--- src/rtl/key_debouncer.sv ---
// key_debouncer: conditions one raw active-low pushbutton into a debounced level plus
// single-cycle press/release strobes, all synchronous to CLOCK_50.
// Optional feature: define AUTO_REPEAT_EN to add press_pulse auto-repeat while held.
module key_debouncer #(
    parameter int unsigned DEBOUNCE_CYCLES = 1000000,
    parameter int unsigned REPEAT_DELAY    = 25000000,
    parameter int unsigned REPEAT_PERIOD   = 5000000
) (
    input  logic CLOCK_50,
    input  logic RESET_N,
    input  logic KEY_N,
    output logic key_level,
    output logic press_pulse,
    output logic release_pulse
);

`ifdef AUTO_REPEAT_EN
    localparam int unsigned RptMax = (REPEAT_DELAY > REPEAT_PERIOD) ? REPEAT_DELAY
                                                                    : REPEAT_PERIOD;
    localparam int unsigned CntMax = (RptMax > DEBOUNCE_CYCLES) ? RptMax : DEBOUNCE_CYCLES;
`else
    localparam int unsigned CntMax = DEBOUNCE_CYCLES;
`endif
    localparam int unsigned CntW = $clog2(CntMax) + 1;

    localparam logic [CntW-1:0] DebLast = CntW'(DEBOUNCE_CYCLES - 1);
    localparam logic [CntW-1:0] CntOne  = CntW'(1);

    // Reject parameter sets the counters cannot honour.
    if (DEBOUNCE_CYCLES < 2 || REPEAT_DELAY < 1 || REPEAT_PERIOD < 1) begin : g_param_check
        $error("key_debouncer: illegal parameter value");
    end

    typedef enum logic [1:0] {
        StReleased,
        StPressCheck,
        StPressed,
        StReleaseCheck
    } state_e;

    state_e          state_q, state_d;
    logic            sync1_q, ks_q;
    logic [CntW-1:0] cnt_q, cnt_d;
    logic            level_q, level_d;
    logic            press_q, press_d;
    logic            release_q, release_d;

`ifdef AUTO_REPEAT_EN
    localparam logic [CntW-1:0] RptDelayLast  = CntW'(REPEAT_DELAY - 1);
    localparam logic [CntW-1:0] RptPeriodLast = CntW'(REPEAT_PERIOD - 1);

    logic [CntW-1:0] rpt_q, rpt_d;
    // armed_q set once the initial delay has elapsed; later strobes use the period.
    logic            armed_q, armed_d;
`endif

    // Next-state, counter and registered-output decode driven only by the synchronized key.
    always_comb begin
        state_d   = state_q;
        cnt_d     = cnt_q;
        level_d   = level_q;
        press_d   = 1'b0;
        release_d = 1'b0;
`ifdef AUTO_REPEAT_EN
        rpt_d     = rpt_q;
        armed_d   = armed_q;
`endif
        unique case (state_q)
            StReleased: begin
                level_d = 1'b0;
                if (!ks_q) begin
                    state_d = StPressCheck;
                    cnt_d   = '0;
                end
            end
            StPressCheck: begin
                if (ks_q) begin
                    // Bounce: back to idle without a strobe.
                    state_d = StReleased;
                    cnt_d   = '0;
                end else if (cnt_q == DebLast) begin
                    state_d = StPressed;
                    cnt_d   = '0;
                    level_d = 1'b1;
                    press_d = 1'b1;
`ifdef AUTO_REPEAT_EN
                    rpt_d   = '0;
                    armed_d = 1'b0;
`endif
                end else begin
                    cnt_d = cnt_q + CntOne;
                end
            end
            StPressed: begin
                level_d = 1'b1;
                if (ks_q) begin
                    // Repeat counter holds its value while the release is being qualified.
                    state_d = StReleaseCheck;
                    cnt_d   = '0;
                end else begin
`ifdef AUTO_REPEAT_EN
                    if (!armed_q) begin
                        if (rpt_q == RptDelayLast) begin
                            press_d = 1'b1;
                            rpt_d   = '0;
                            armed_d = 1'b1;
                        end else begin
                            rpt_d = rpt_q + CntOne;
                        end
                    end else begin
                        if (rpt_q == RptPeriodLast) begin
                            press_d = 1'b1;
                            rpt_d   = '0;
                        end else begin
                            rpt_d = rpt_q + CntOne;
                        end
                    end
`endif
                end
            end
            StReleaseCheck: begin
                // key_level stays high until the release is fully qualified.
                if (!ks_q) begin
                    state_d = StPressed;
                    cnt_d   = '0;
                end else if (cnt_q == DebLast) begin
                    state_d   = StReleased;
                    cnt_d     = '0;
                    level_d   = 1'b0;
                    release_d = 1'b1;
                end else begin
                    cnt_d = cnt_q + CntOne;
                end
            end
            default: begin
                state_d = StReleased;
                cnt_d   = '0;
                level_d = 1'b0;
            end
        endcase
    end

    // Synchronizer, FSM state, counters and registered outputs with synchronous reset.
    always_ff @(posedge CLOCK_50) begin
        if (!RESET_N) begin
            sync1_q   <= 1'b1;
            ks_q      <= 1'b1;
            state_q   <= StReleased;
            cnt_q     <= '0;
            level_q   <= 1'b0;
            press_q   <= 1'b0;
            release_q <= 1'b0;
`ifdef AUTO_REPEAT_EN
            rpt_q     <= '0;
            armed_q   <= 1'b0;
`endif
        end else begin
            sync1_q   <= KEY_N;
            ks_q      <= sync1_q;
            state_q   <= state_d;
            cnt_q     <= cnt_d;
            level_q   <= level_d;
            press_q   <= press_d;
            release_q <= release_d;
`ifdef AUTO_REPEAT_EN
            rpt_q     <= rpt_d;
            armed_q   <= armed_d;
`endif
        end
    end

    assign key_level     = level_q;
    assign press_pulse   = press_q;
    assign release_pulse = release_q;

endmodule

--- config.mk ---
export PLATFORM = ihp-sg13g2
export DESIGN_NAME = key_debouncer
export DESIGN_NICKNAME = d
export VERILOG_FILES = /design/src/rtl/key_debouncer.sv
export SDC_FILE = /design/constraint.sdc
export NUM_CORES = 1
export LEC_CHECK = 0
export BUFFER_PORTS_ARGS = -buffer_cell sg13g2_buf_4
export CELL_PAD_IN_SITES_DETAIL_PLACEMENT = 1
export CELL_PAD_IN_SITES_GLOBAL_PLACEMENT = 1
export CORE_MARGIN = 22
export CORE_UTILIZATION = 40
export CTS_CLUSTER_DIAMETER = 150
export DETAILED_ROUTE_END_ITERATION = 7
export PLACE_DENSITY_LB_ADDON = 0.1
export SLEW_MARGIN = 20
export SYNTH_ARGS = -nofsm -noshare
export SYNTH_HDL_FRONTEND = slang
export SYNTH_SLANG_ARGS = --single-unit
--- constraint.sdc ---
create_clock -name CLOCK_50 -period 1.4 [get_ports CLOCK_50]
set_clock_uncertainty 0.1 [all_clocks]
set_input_delay 0.28 -clock CLOCK_50 [delete_from_list [all_inputs] [get_ports CLOCK_50]]
set_output_delay 0.28 -clock CLOCK_50 [all_outputs]
set_load 0.02 [all_outputs]
==> flow_summary.toml, run 1 <==
[cts]
cts_buffers = 5
holdBufCountCts = 0
cts_tree = "done"
clock_path_buffers = 2
cts.htree.levels = 2
root_buffer = "buf_4"
clock_latency_ps = 200
clock-sinks = 28
path_clk_slew_ps = 50

[die]
rows = 22
die_w_um = 130
ios = 6
start_util_pct = 41.3
core_area_um2 = 7110
nWellTaps = 0
dieArea_um2 = 16800
die_height_um = 130

[synth]
synth.area.top_cells = "dfrbpq_1 (47%), nand3_1 (6.8%), nor2_1 (6.2%)"
ys_seq_area_share_pct = 46.7
yosysWarnings = 1
syn_area_um2 = 2940
yosysUniqueCellTypes = 27
synthCells = 189
synth_top_area_share_pct = 46.7
syn_area_per_cell_um2 = 15.5
synth_area_leader_cell = "dfrbpq_1"
ys_seq_elements = 28

[run]
maxCapViolCount = 0

[placement]
io_buffers = 5
dp.final_hpwl_um = 4480
placed_cells = 240
placed_area_um2 = 3340
gp_congestion = 0.501

[critical_path]
worst_setup_path_end_kind = "flip-flop"
critPathTopFamily = "simple AND/OR/NAND/NOR gates"
critPathBufInv = 2
critical_path.max_stage_delay_ps = 230
worst_ep_arrival_time_ps = 1310
path_depth = 7
critPathLaunchType = "flip-flop"
r2r_cells = 7
crit_type = "reg -> reg"
critPathSlowestCell = "dfrbpq_1"
cp_data_required_time_ps = 1370
path_common_cell = "nand4_1"
cp_cell_sequence = "nand4_1, buf_2, nor4_2, buf_1, nand4_1, xor2_1, nor2_1"
crit_fanout = 3

[timing]
drv_slew = 0
fin_crit_sh_pct = 95.6
drv_fanout = 0
setup_viol = 0
max_freq_mhz = 748
relSlewSlack_pct = 90.0
worst_pin_slew_ps = 252
finalCriticalPeriod_ps = 1340
hold_ws_ps = 141
hold_viol = 0

[pwr]
p_sw_uw = 199
power_mw = 1.42
power_frac_clock_pct = 20.9
ir_drop_mv = 3.11
leakagePower_nw = 211
combPwrFrac_pct = 3.1
powerDensity_nw_per_um2 = 406
seq_power_share_pct = 75.9
intPower_mw = 1.22
p_sw_share_pct = 14.0

[drt]
route.metal3.wl_um = 2270
wl_metal4_um = 293
drc = 0
routed_wl_um = 5750
dr.max_layer_used = "Metal4"
drtIter0Drc = 75
wl_metal2_um = 3180
vias = 1498
ant_nets = 0
vias_per_cell = 5.99
wire_per_inst_um = 23.0
drtPass1Iterations = 4

[global_routing]
grt_max_degree = 9
grt_pass1_wl_um = 9500
grt_pass1_vias = 1533
grt_util_all_layers_pct = 4.82
antenna_found_initial = 0
gr-total-overflow = 0

[final_layout]
syn_to_final_growth_pct = 19.0
seqCellArea_um2 = 1380
fin_util_pct = 49.2
num-fill-cells = 509
final_common_cell = "buf_1"
diodes = 0
nNetsFinal = 255
final_layout_size_suffix_gt1_share_pct = 10.0
final_cells = 250
multiInputGateArea_um2 = 1470
stdcell_area_um2 = 3500
final_cell_mix = "buf_1 (29), tiehi (28), dfrbpq_1 (26), nor2_1 (25), nand3_1 (22)"

[hold_path]
whs_path_depth = 2
min_path_type = "in -> reg"

[status]
status = "finished clean"
[per-stage QoR]
| step | setup TNS [ps] | setup slack [ps] |
|---|---|---|
| floorplan | 0 | 155 |
| global placement | 0 | 25.7 |
| detailed placement | -3.56 | -3.56 |
| CTS | 0 | 7.25 |
| global route | -46.3 | -41.8 |
| finish | 0 | 62.2 |
[area by class of cell]
cell class                      count  share of cell area, %
Inverter                            7                   1.09
Multi-Input combinational cell    143                   42.1
Sequential cell                    28                   39.3
Timing Repair Buffer               39                   9.55
Clock buffer                        5                   2.08
Tie cell                           28                   5.81
[cell families after synthesis]
kind of cell | Yosys count | share of synthesized area (%)
buffers and inverters | 17 | 4.08
AOI/OAI and AO/OA | 15 | 4.81
other | 1 | 0.247
xor gates and xnor gates | 15 | 7.41
and+or+nand+nor | 113 | 36.8
DFF | 28 | 46.7
[state kept, by name (all words and copies together), names as in the netlist]
register and flops:
state_q 2, key_level 1, press_pulse 1, release_pulse 1
sync1_q 1, ks_q 1, cnt_q 21
[Yosys cell counts]
master     n
or2_1      1
and4_1     7
nor2_2     2
xnor2_1    6
nor2_1    25
nand4_1   16
buf_2      1
dfrbpq_1  28
xor2_1     9
tiehi      1
nand3_1   22
buf_4      1
inv_1      7
a22oi_1    3
nor3_2     1
nand2b_1   6
nor4_2     1
nand2_1    9
nor3_1     4
and3_1     3
a21oi_1    7
buf_1      8
nor2b_1    3
and2_1     7
or3_1      2
o21ai_1    5
nor4_1     4
[worst reg2reg max path, delay by kind of cell (launching register included)]
family                 cells  stage delay [ps]
XOR/XNOR                   1              130
buffers and inverters      2              250
flip-flops                 1              230
AND/OR/NAND/NOR            4              520
[power by group through the flow]
stage / clock (mW) / sequential, mW / combinational, mW
finish: 0.297 / 1.08 / 0.0446
CTS: 0.313 / 1.08 / 0.0438
global route: 0.340 / 1.07 / 0.0517
detailed placement: 0 / 1.09 / 0.0436
floorplan: 0 / 1.09 / 0.0258
global placement: 0 / 1.09 / 0.0425
[repair_timing]
action                                  CTS  global route
setup buffers                             1             4
pin swaps                                 1             4
cloned                                    0             0
resized for setup                         0             7
endpoints found under the setup margin    2            13
[routing by layer]
layer | vias to the layer above | GRT usage, %
Metal5 | - | 0
Metal4 | 0 | 0.164
Metal3 | 38 | 6.93
Metal2 | 677 | 13.0
Metal1 | 783 | -
[final timing paths]
path / startpoint / endpoint / slack [ps]
worst min register to register: sync1_q$_SDFF_PN1_ / ks_q$_SDFF_PN1_ / 170
worst max-delay path: cnt_q[7]$_SDFFE_PN0P_ / cnt_q[13]$_SDFFE_PN0P_ / 60
worst min-delay path: KEY_N / sync1_q$_SDFF_PN1_ / 140
worst max register to register: cnt_q[7]$_SDFFE_PN0P_ / cnt_q[13]$_SDFFE_PN0P_ / 60
No activity file was read; power rests on OpenSTA's default activity.
==> run 2: changes to the inputs <==
Settings changed: CTS_CLUSTER_SIZE set to 7, GPL_TIMING_DRIVEN set to 0, SETUP_SLACK_MARGIN set to 0.3.
==> run 2 against run 1 <==
- cell count is 17% higher
- register-to-register slack better by 30 ps
- power increased by 4.2%
- largest power group unchanged
- worst hold slack got worse by 1.2 ps
- non-clock buffer count increased by 40
- critical path depth up 1
- sequential share of layout area down 5.8 points
==> flow_summary.toml, run 2 (synthesis gave the netlist of run 1 again) <==
[timing]
setup_viol = 0
drv_slew = 0
grt_setup_unrepaired = "yes"
max_freq_mhz = 767
drv_fanout = 0
hold_viol = 0
final.setup.tns_ps = 0
finalCriticalPeriod_ps = 1300
worst_slack_ps = 96.4
fin_crit_sh_pct = 93.1
relSlewSlack_pct = 92.0
worst_pin_slew_ps = 202

[hold_path]
whs_path_depth = 2
hold-path-endpoint = "sync1_q$_SDFF_PN1_"
min_path_type = "in -> reg"
min_from = "KEY_N"

[die]
dieArea_um2 = 16800
start_util_pct = 41.3
core_area_um2 = 7110
die_height_um = 130
rows = 22
ios = 6
die_w_um = 130
nWellTaps = 0

[drt]
drtPass1Iterations = 4
vias = 1732
wire_per_inst_um = 24.3
drc = 0
routed_wl_um = 7110
ant_nets = 0
drtIter0Drc = 75
vias_per_cell = 5.93

[pwr]
powerDensity_nw_per_um2 = 355
power_mw = 1.48
ir_drop_mv = 2.15
leakagePower_nw = 173

[cts]
cts.htree.levels = 2
clock-sinks = 28
path_clk_slew_ps = 50
clock_latency_ps = 200
root_buffer = "buf_4"
clock_path_buffers = 2
cts_tree = "done"
cts_buffers = 5

[final_layout]
final_layout_size_suffix_gt1_share_pct = 26.7
final_cell_mix = "buf_1 (44), tiehi (28), nand3_1 (22)"
largestRegisters = "cnt_q (21), state_q (2)"
nNetsFinal = 295
largest_register_ffs = 21
diodes = 0
final_common_cell = "buf_1"
fin_util_pct = 58.7
syn_to_final_growth_pct = 41.9
largest-register = "cnt_q"

[critical_path]
r2r_cells = 8
worst_ep_arrival_time_ps = 1280
crit_fanout = 4
cp_data_required_time_ps = 1380
r2r-start = "cnt_q[3]$_SDFFE_PN0P_"
timing.reg2reg.setup_slack_ps = 100
crit_type = "reg -> reg"
worst_setup_path_end_kind = "flip-flop"
reg2reg_to = "press_pulse$_SDFF_PP0_"
critPathLaunchType = "flip-flop"

[global_routing]
grt_util_all_layers_pct = 5.53
grt_pass1_wl_um = 10800
antenna_found_initial = 0
grt_max_degree = 9
gr-total-overflow = 0
grt_pass1_vias = 1735

[run]
maxCapViolCount = 0

[placement]
gp_congestion = 0.476
dp.final_hpwl_um = 4310
place_ws_ps = -274
io_buffers = 5

[status]
status = "finished clean"
## run 2: cell types whose count changed in the layout (fill, tap and decap cells not counted), sizes merged
cell / change
buf: +42
## run 2: critical path, cell delays in order (launching register included)
cell and delay (ps):
dfrbpq_2 200, nand3_1 90, buf_4 110, buf_8 80
nor2_2 100, nand3_1 150, buf_2 140, nor2_2 90
and4_1 140
## run 2: how the worst max path moves through the flow
stage	start	to	slack [ps]	depth (start not counted)
6_report	cnt_q[3]$_SDFFE_PN0P_	press_pulse$_SDFF_PP0_	100	8
5_1_grt	cnt_q[3]$_SDFFE_PN0P_	cnt_q[6]$_SDFFE_PN0P_	50	9
4_1_cts	cnt_q[15]$_SDFFE_PN0P_	press_pulse$_SDFF_PP0_	140	8
3_5_place_dp	ks_q$_SDFF_PN1_	cnt_q[11]$_SDFFE_PN0P_	-270	8
3_3_place_gp	cnt_q[4]$_SDFFE_PN0P_	cnt_q[20]$_SDFFE_PN0P_	-40	5
2_1_floorplan	cnt_q[3]$_SDFFE_PN0P_	cnt_q[20]$_SDFFE_PN0P_	180	5
## run 2: layer usage
metal | vias up | routed length [µm] | GRT usage (%)
Metal1 | 864 | - | -
Metal2 | 818 | 4210 | 15.4
Metal3 | 50 | 2620 | 7.41
Metal4 | 0 | 281 | 0.410
Metal5 | - | 0 | 0
## run 2: power by group
group | internal (mW) | switching [mW]
Sequential | 1.08 | 0.000936
Clock | 0.148 | 0.176
Combinational | 0.0321 | 0.0433
Total | 1.26 | 0.220
## run 2: stage by stage
| step | hold slack [ps] | std cells | cell area (µm²) |
|---|---|---|---|
| after floorplan | 153 | 216 | 3160 |
| after global placement | 158 | 221 | 3230 |
| after detailed placement | 171 | 231 | 3300 |
| after CTS | 133 | 277 | 3960 |
| after global routing | 122 | 292 | 4170 |
| final | 140 | 292 | 4170 |
## run 2: what timing repair did
action,4_1_cts,5_1_grt
gates cloned,0,0
hold buffers,0,0
pin swaps,36,30
resized for setup,56,15
setup buffers,39,15
setup endpoints to repair,26,26
## run 2: area by class of cell
| class | instances | area [µm²] |
|---|---|---|
| tie | 28 | 203 |
| multi-input combinational | 143 | 1530 |
| buffer | 10 | 118 |
| fill | 496 | 2940 |
| clock buffer | 7 | 87.1 |
| timing repair buffer | 69 | 793 |
| sequential | 28 | 1400 |
| inverter | 7 | 39.9 |
==> run 3: changes to the inputs <==
==> constraint.sdc (replaced) <==
create_clock -name CLOCK_50 -period 1.4 [get_ports CLOCK_50]
set_clock_uncertainty 0.1 [all_clocks]
set_input_delay 0.07 -clock CLOCK_50 [delete_from_list [all_inputs] [get_ports CLOCK_50]]
set_output_delay 0.07 -clock CLOCK_50 [all_outputs]
set_load 0.01 [all_outputs]
==> run 3 against run 2 <==
- global-route usage is essentially flat
- register-to-register slack barely moved
- power down 0.16%
- routed wire length down 0.86%
- utilization fell by 0.26 points
- sequential share of layout area up 0.15 points
- final area shrank 0.44%
- critical path depth unchanged
- highest routed layer unchanged
- die area did not move
- clock power hardly changed
- sequential cell count unchanged
==> flow_summary.toml, run 3 (synthesis gave the netlist of run 1 again) <==
[final_layout]
multiInputGateArea_um2 = 1530
final_layout_size_suffix_gt1_share_pct = 26.1
largest_register_ffs = 21
syn_to_final_growth_pct = 41.3
final_common_cell = "buf_1"
num-fill-cells = 497
final_cells = 291
fin_util_pct = 58.4
final_cell_mix = "buf_1 (43), tiehi (28), nand3_1 (22), nor2_1 (17)"
diodes = 0
nNetsFinal = 294
seqCellArea_um2 = 1400
largest-register = "cnt_q"
largestRegisters = "cnt_q (21), state_q (2)"

[timing]
relSlewSlack_pct = 91.8
drv_slew = 0
fin_crit_sh_pct = 93.5
setup_viol = 0
grt_setup_unrepaired = "yes"
hold_viol = 0
worst_pin_slew_ps = 205
drv_fanout = 0
max_freq_mhz = 764
finalCriticalPeriod_ps = 1310

[critical_path]
r2r-start = "cnt_q[3]$_SDFFE_PN0P_"
crit_type = "reg -> reg"
reg2reg_to = "press_pulse$_SDFF_PP0_"
critPathLaunchType = "flip-flop"
critical_path.max_stage_delay_ps = 200
timing.reg2reg.setup_slack_ps = 90
cp_cell_sequence = "nand3_1, buf_4, buf_8, nor2_2, nand3_1, buf_2, nor2_2, and4_1"
r2r_cells = 8
worst_ep_arrival_time_ps = 1290
critPathSlowestCell = "dfrbpq_2"
worst_setup_path_end_kind = "flip-flop"
crit_fanout = 4
cp_data_required_time_ps = 1380

[global_routing]
grt_pass1_wl_um = 10900
grt_max_degree = 9
grt_pass1_vias = 1747
grt_util_all_layers_pct = 5.54
gr-total-overflow = 0
antenna_found_initial = 0

[placement]
placed_cells = 231
dp.final_hpwl_um = 4310
gp_congestion = 0.476
io_buffers = 5

[hold_path]
min_path_type = "in -> reg"
min_from = "RESET_N"
whs_path_depth = 4
hold-path-endpoint = "cnt_q[18]$_SDFFE_PN0P_"

[drt]
wire_per_inst_um = 24.2
vias = 1756
drtIter0Drc = 92
drc = 0
routed_wl_um = 7050
vias_per_cell = 6.03
drtPass1Iterations = 4
ant_nets = 0

[pwr]
powerDensity_nw_per_um2 = 356
ir_drop_mv = 2.15
leakagePower_nw = 174

[cts]
root_buffer = "buf_4"
clock_path_buffers = 2
cts_tree = "done"
path_clk_slew_ps = 50
cts.htree.levels = 2
cts_buffers = 5
clock_latency_ps = 200
clock-sinks = 28

[die]
die_w_um = 130
rows = 22
core_area_um2 = 7110
die_height_um = 130
start_util_pct = 41.3
nWellTaps = 0
ios = 6
dieArea_um2 = 16800

[status]
status = "finished clean"

[run]
maxCapViolCount = 0
-- run 3: cell count changes in the layout (fill, tap and decap cells not counted), sizes merged --
cell / previous run / this run
buf: 86 / 84
dlygate4sd3: 0 / 1
-- run 3: final cells by class --
cell class,count,area share (%)
tie,28,4.90
timing repair buffer,68,18.8
sequential,28,33.7
inverter,7,0.962
buffer,10,2.84
clock buffer,7,2.10
multi-input combinational,143,36.8
-- run 3: timing repair --
action | 4_1_cts | 5_1_grt
setup endpoints to repair | 26 | 26
hold buffers | 1 | 0
cloned | 0 | 0
pin swaps | 36 | 27
setup buffers | 39 | 13
hold endpoints to repair | 1 | 0
resized for setup | 56 | 12
-- run 3: layer usage --
metal	vias to the layer above	global-route usage (%)	wire length [µm]
Metal1	868	-	-
Metal3	56	7.43	2670
Metal5	-	0	0
Metal4	0	0.410	333
Metal2	832	15.4	4050
-- run 3: worst max-delay path, delay by kind of cell (launching register included) --
kind / cells / cell delay [ps]
AND/OR/NAND/NOR: 5 / 560
buffers and inverters: 3 / 330
flip-flops: 1 / 200
-- run 3: worst max-delay path by stage --
| stage | to | startpoint | cells past startpoint | slack, ps |
|---|---|---|---|---|
| detailed placement | cnt_q[11]$_SDFFE_PN0P_ | ks_q$_SDFF_PN1_ | 8 | -270 |
| floorplan | cnt_q[20]$_SDFFE_PN0P_ | cnt_q[3]$_SDFFE_PN0P_ | 5 | 180 |
| finish | press_pulse$_SDFF_PP0_ | cnt_q[3]$_SDFFE_PN0P_ | 8 | 90 |
| global route | press_pulse$_SDFF_PP0_ | cnt_q[3]$_SDFFE_PN0P_ | 8 | 50 |
| global placement | cnt_q[20]$_SDFFE_PN0P_ | cnt_q[4]$_SDFFE_PN0P_ | 5 | -40 |
| CTS | press_pulse$_SDFF_PP0_ | cnt_q[15]$_SDFFE_PN0P_ | 8 | 140 |
-- run 3: power breakdown --
| part | internal, mW | switching [mW] |
|---|---|---|
| Combinational | 0.0313 | 0.0429 |
| Clock | 0.148 | 0.175 |
| Sequential | 1.08 | 0.000918 |
| Total | 1.26 | 0.219 |
-- run 3: per-stage QoR --
step	hold WS (ps)	setup slack (ps)	instance area, µm²	total power, mW	TNS [ps]
detailed placement	139	-274	3300	1.14	-3930
floorplan	66.8	182	3160	1.12	0
CTS	62.3	137	3980	1.48	0
finish	77.4	90.4	4150	1.48	0
global placement	130	-38.6	3230	1.13	-364
global route	78.9	50.2	4150	1.52	0
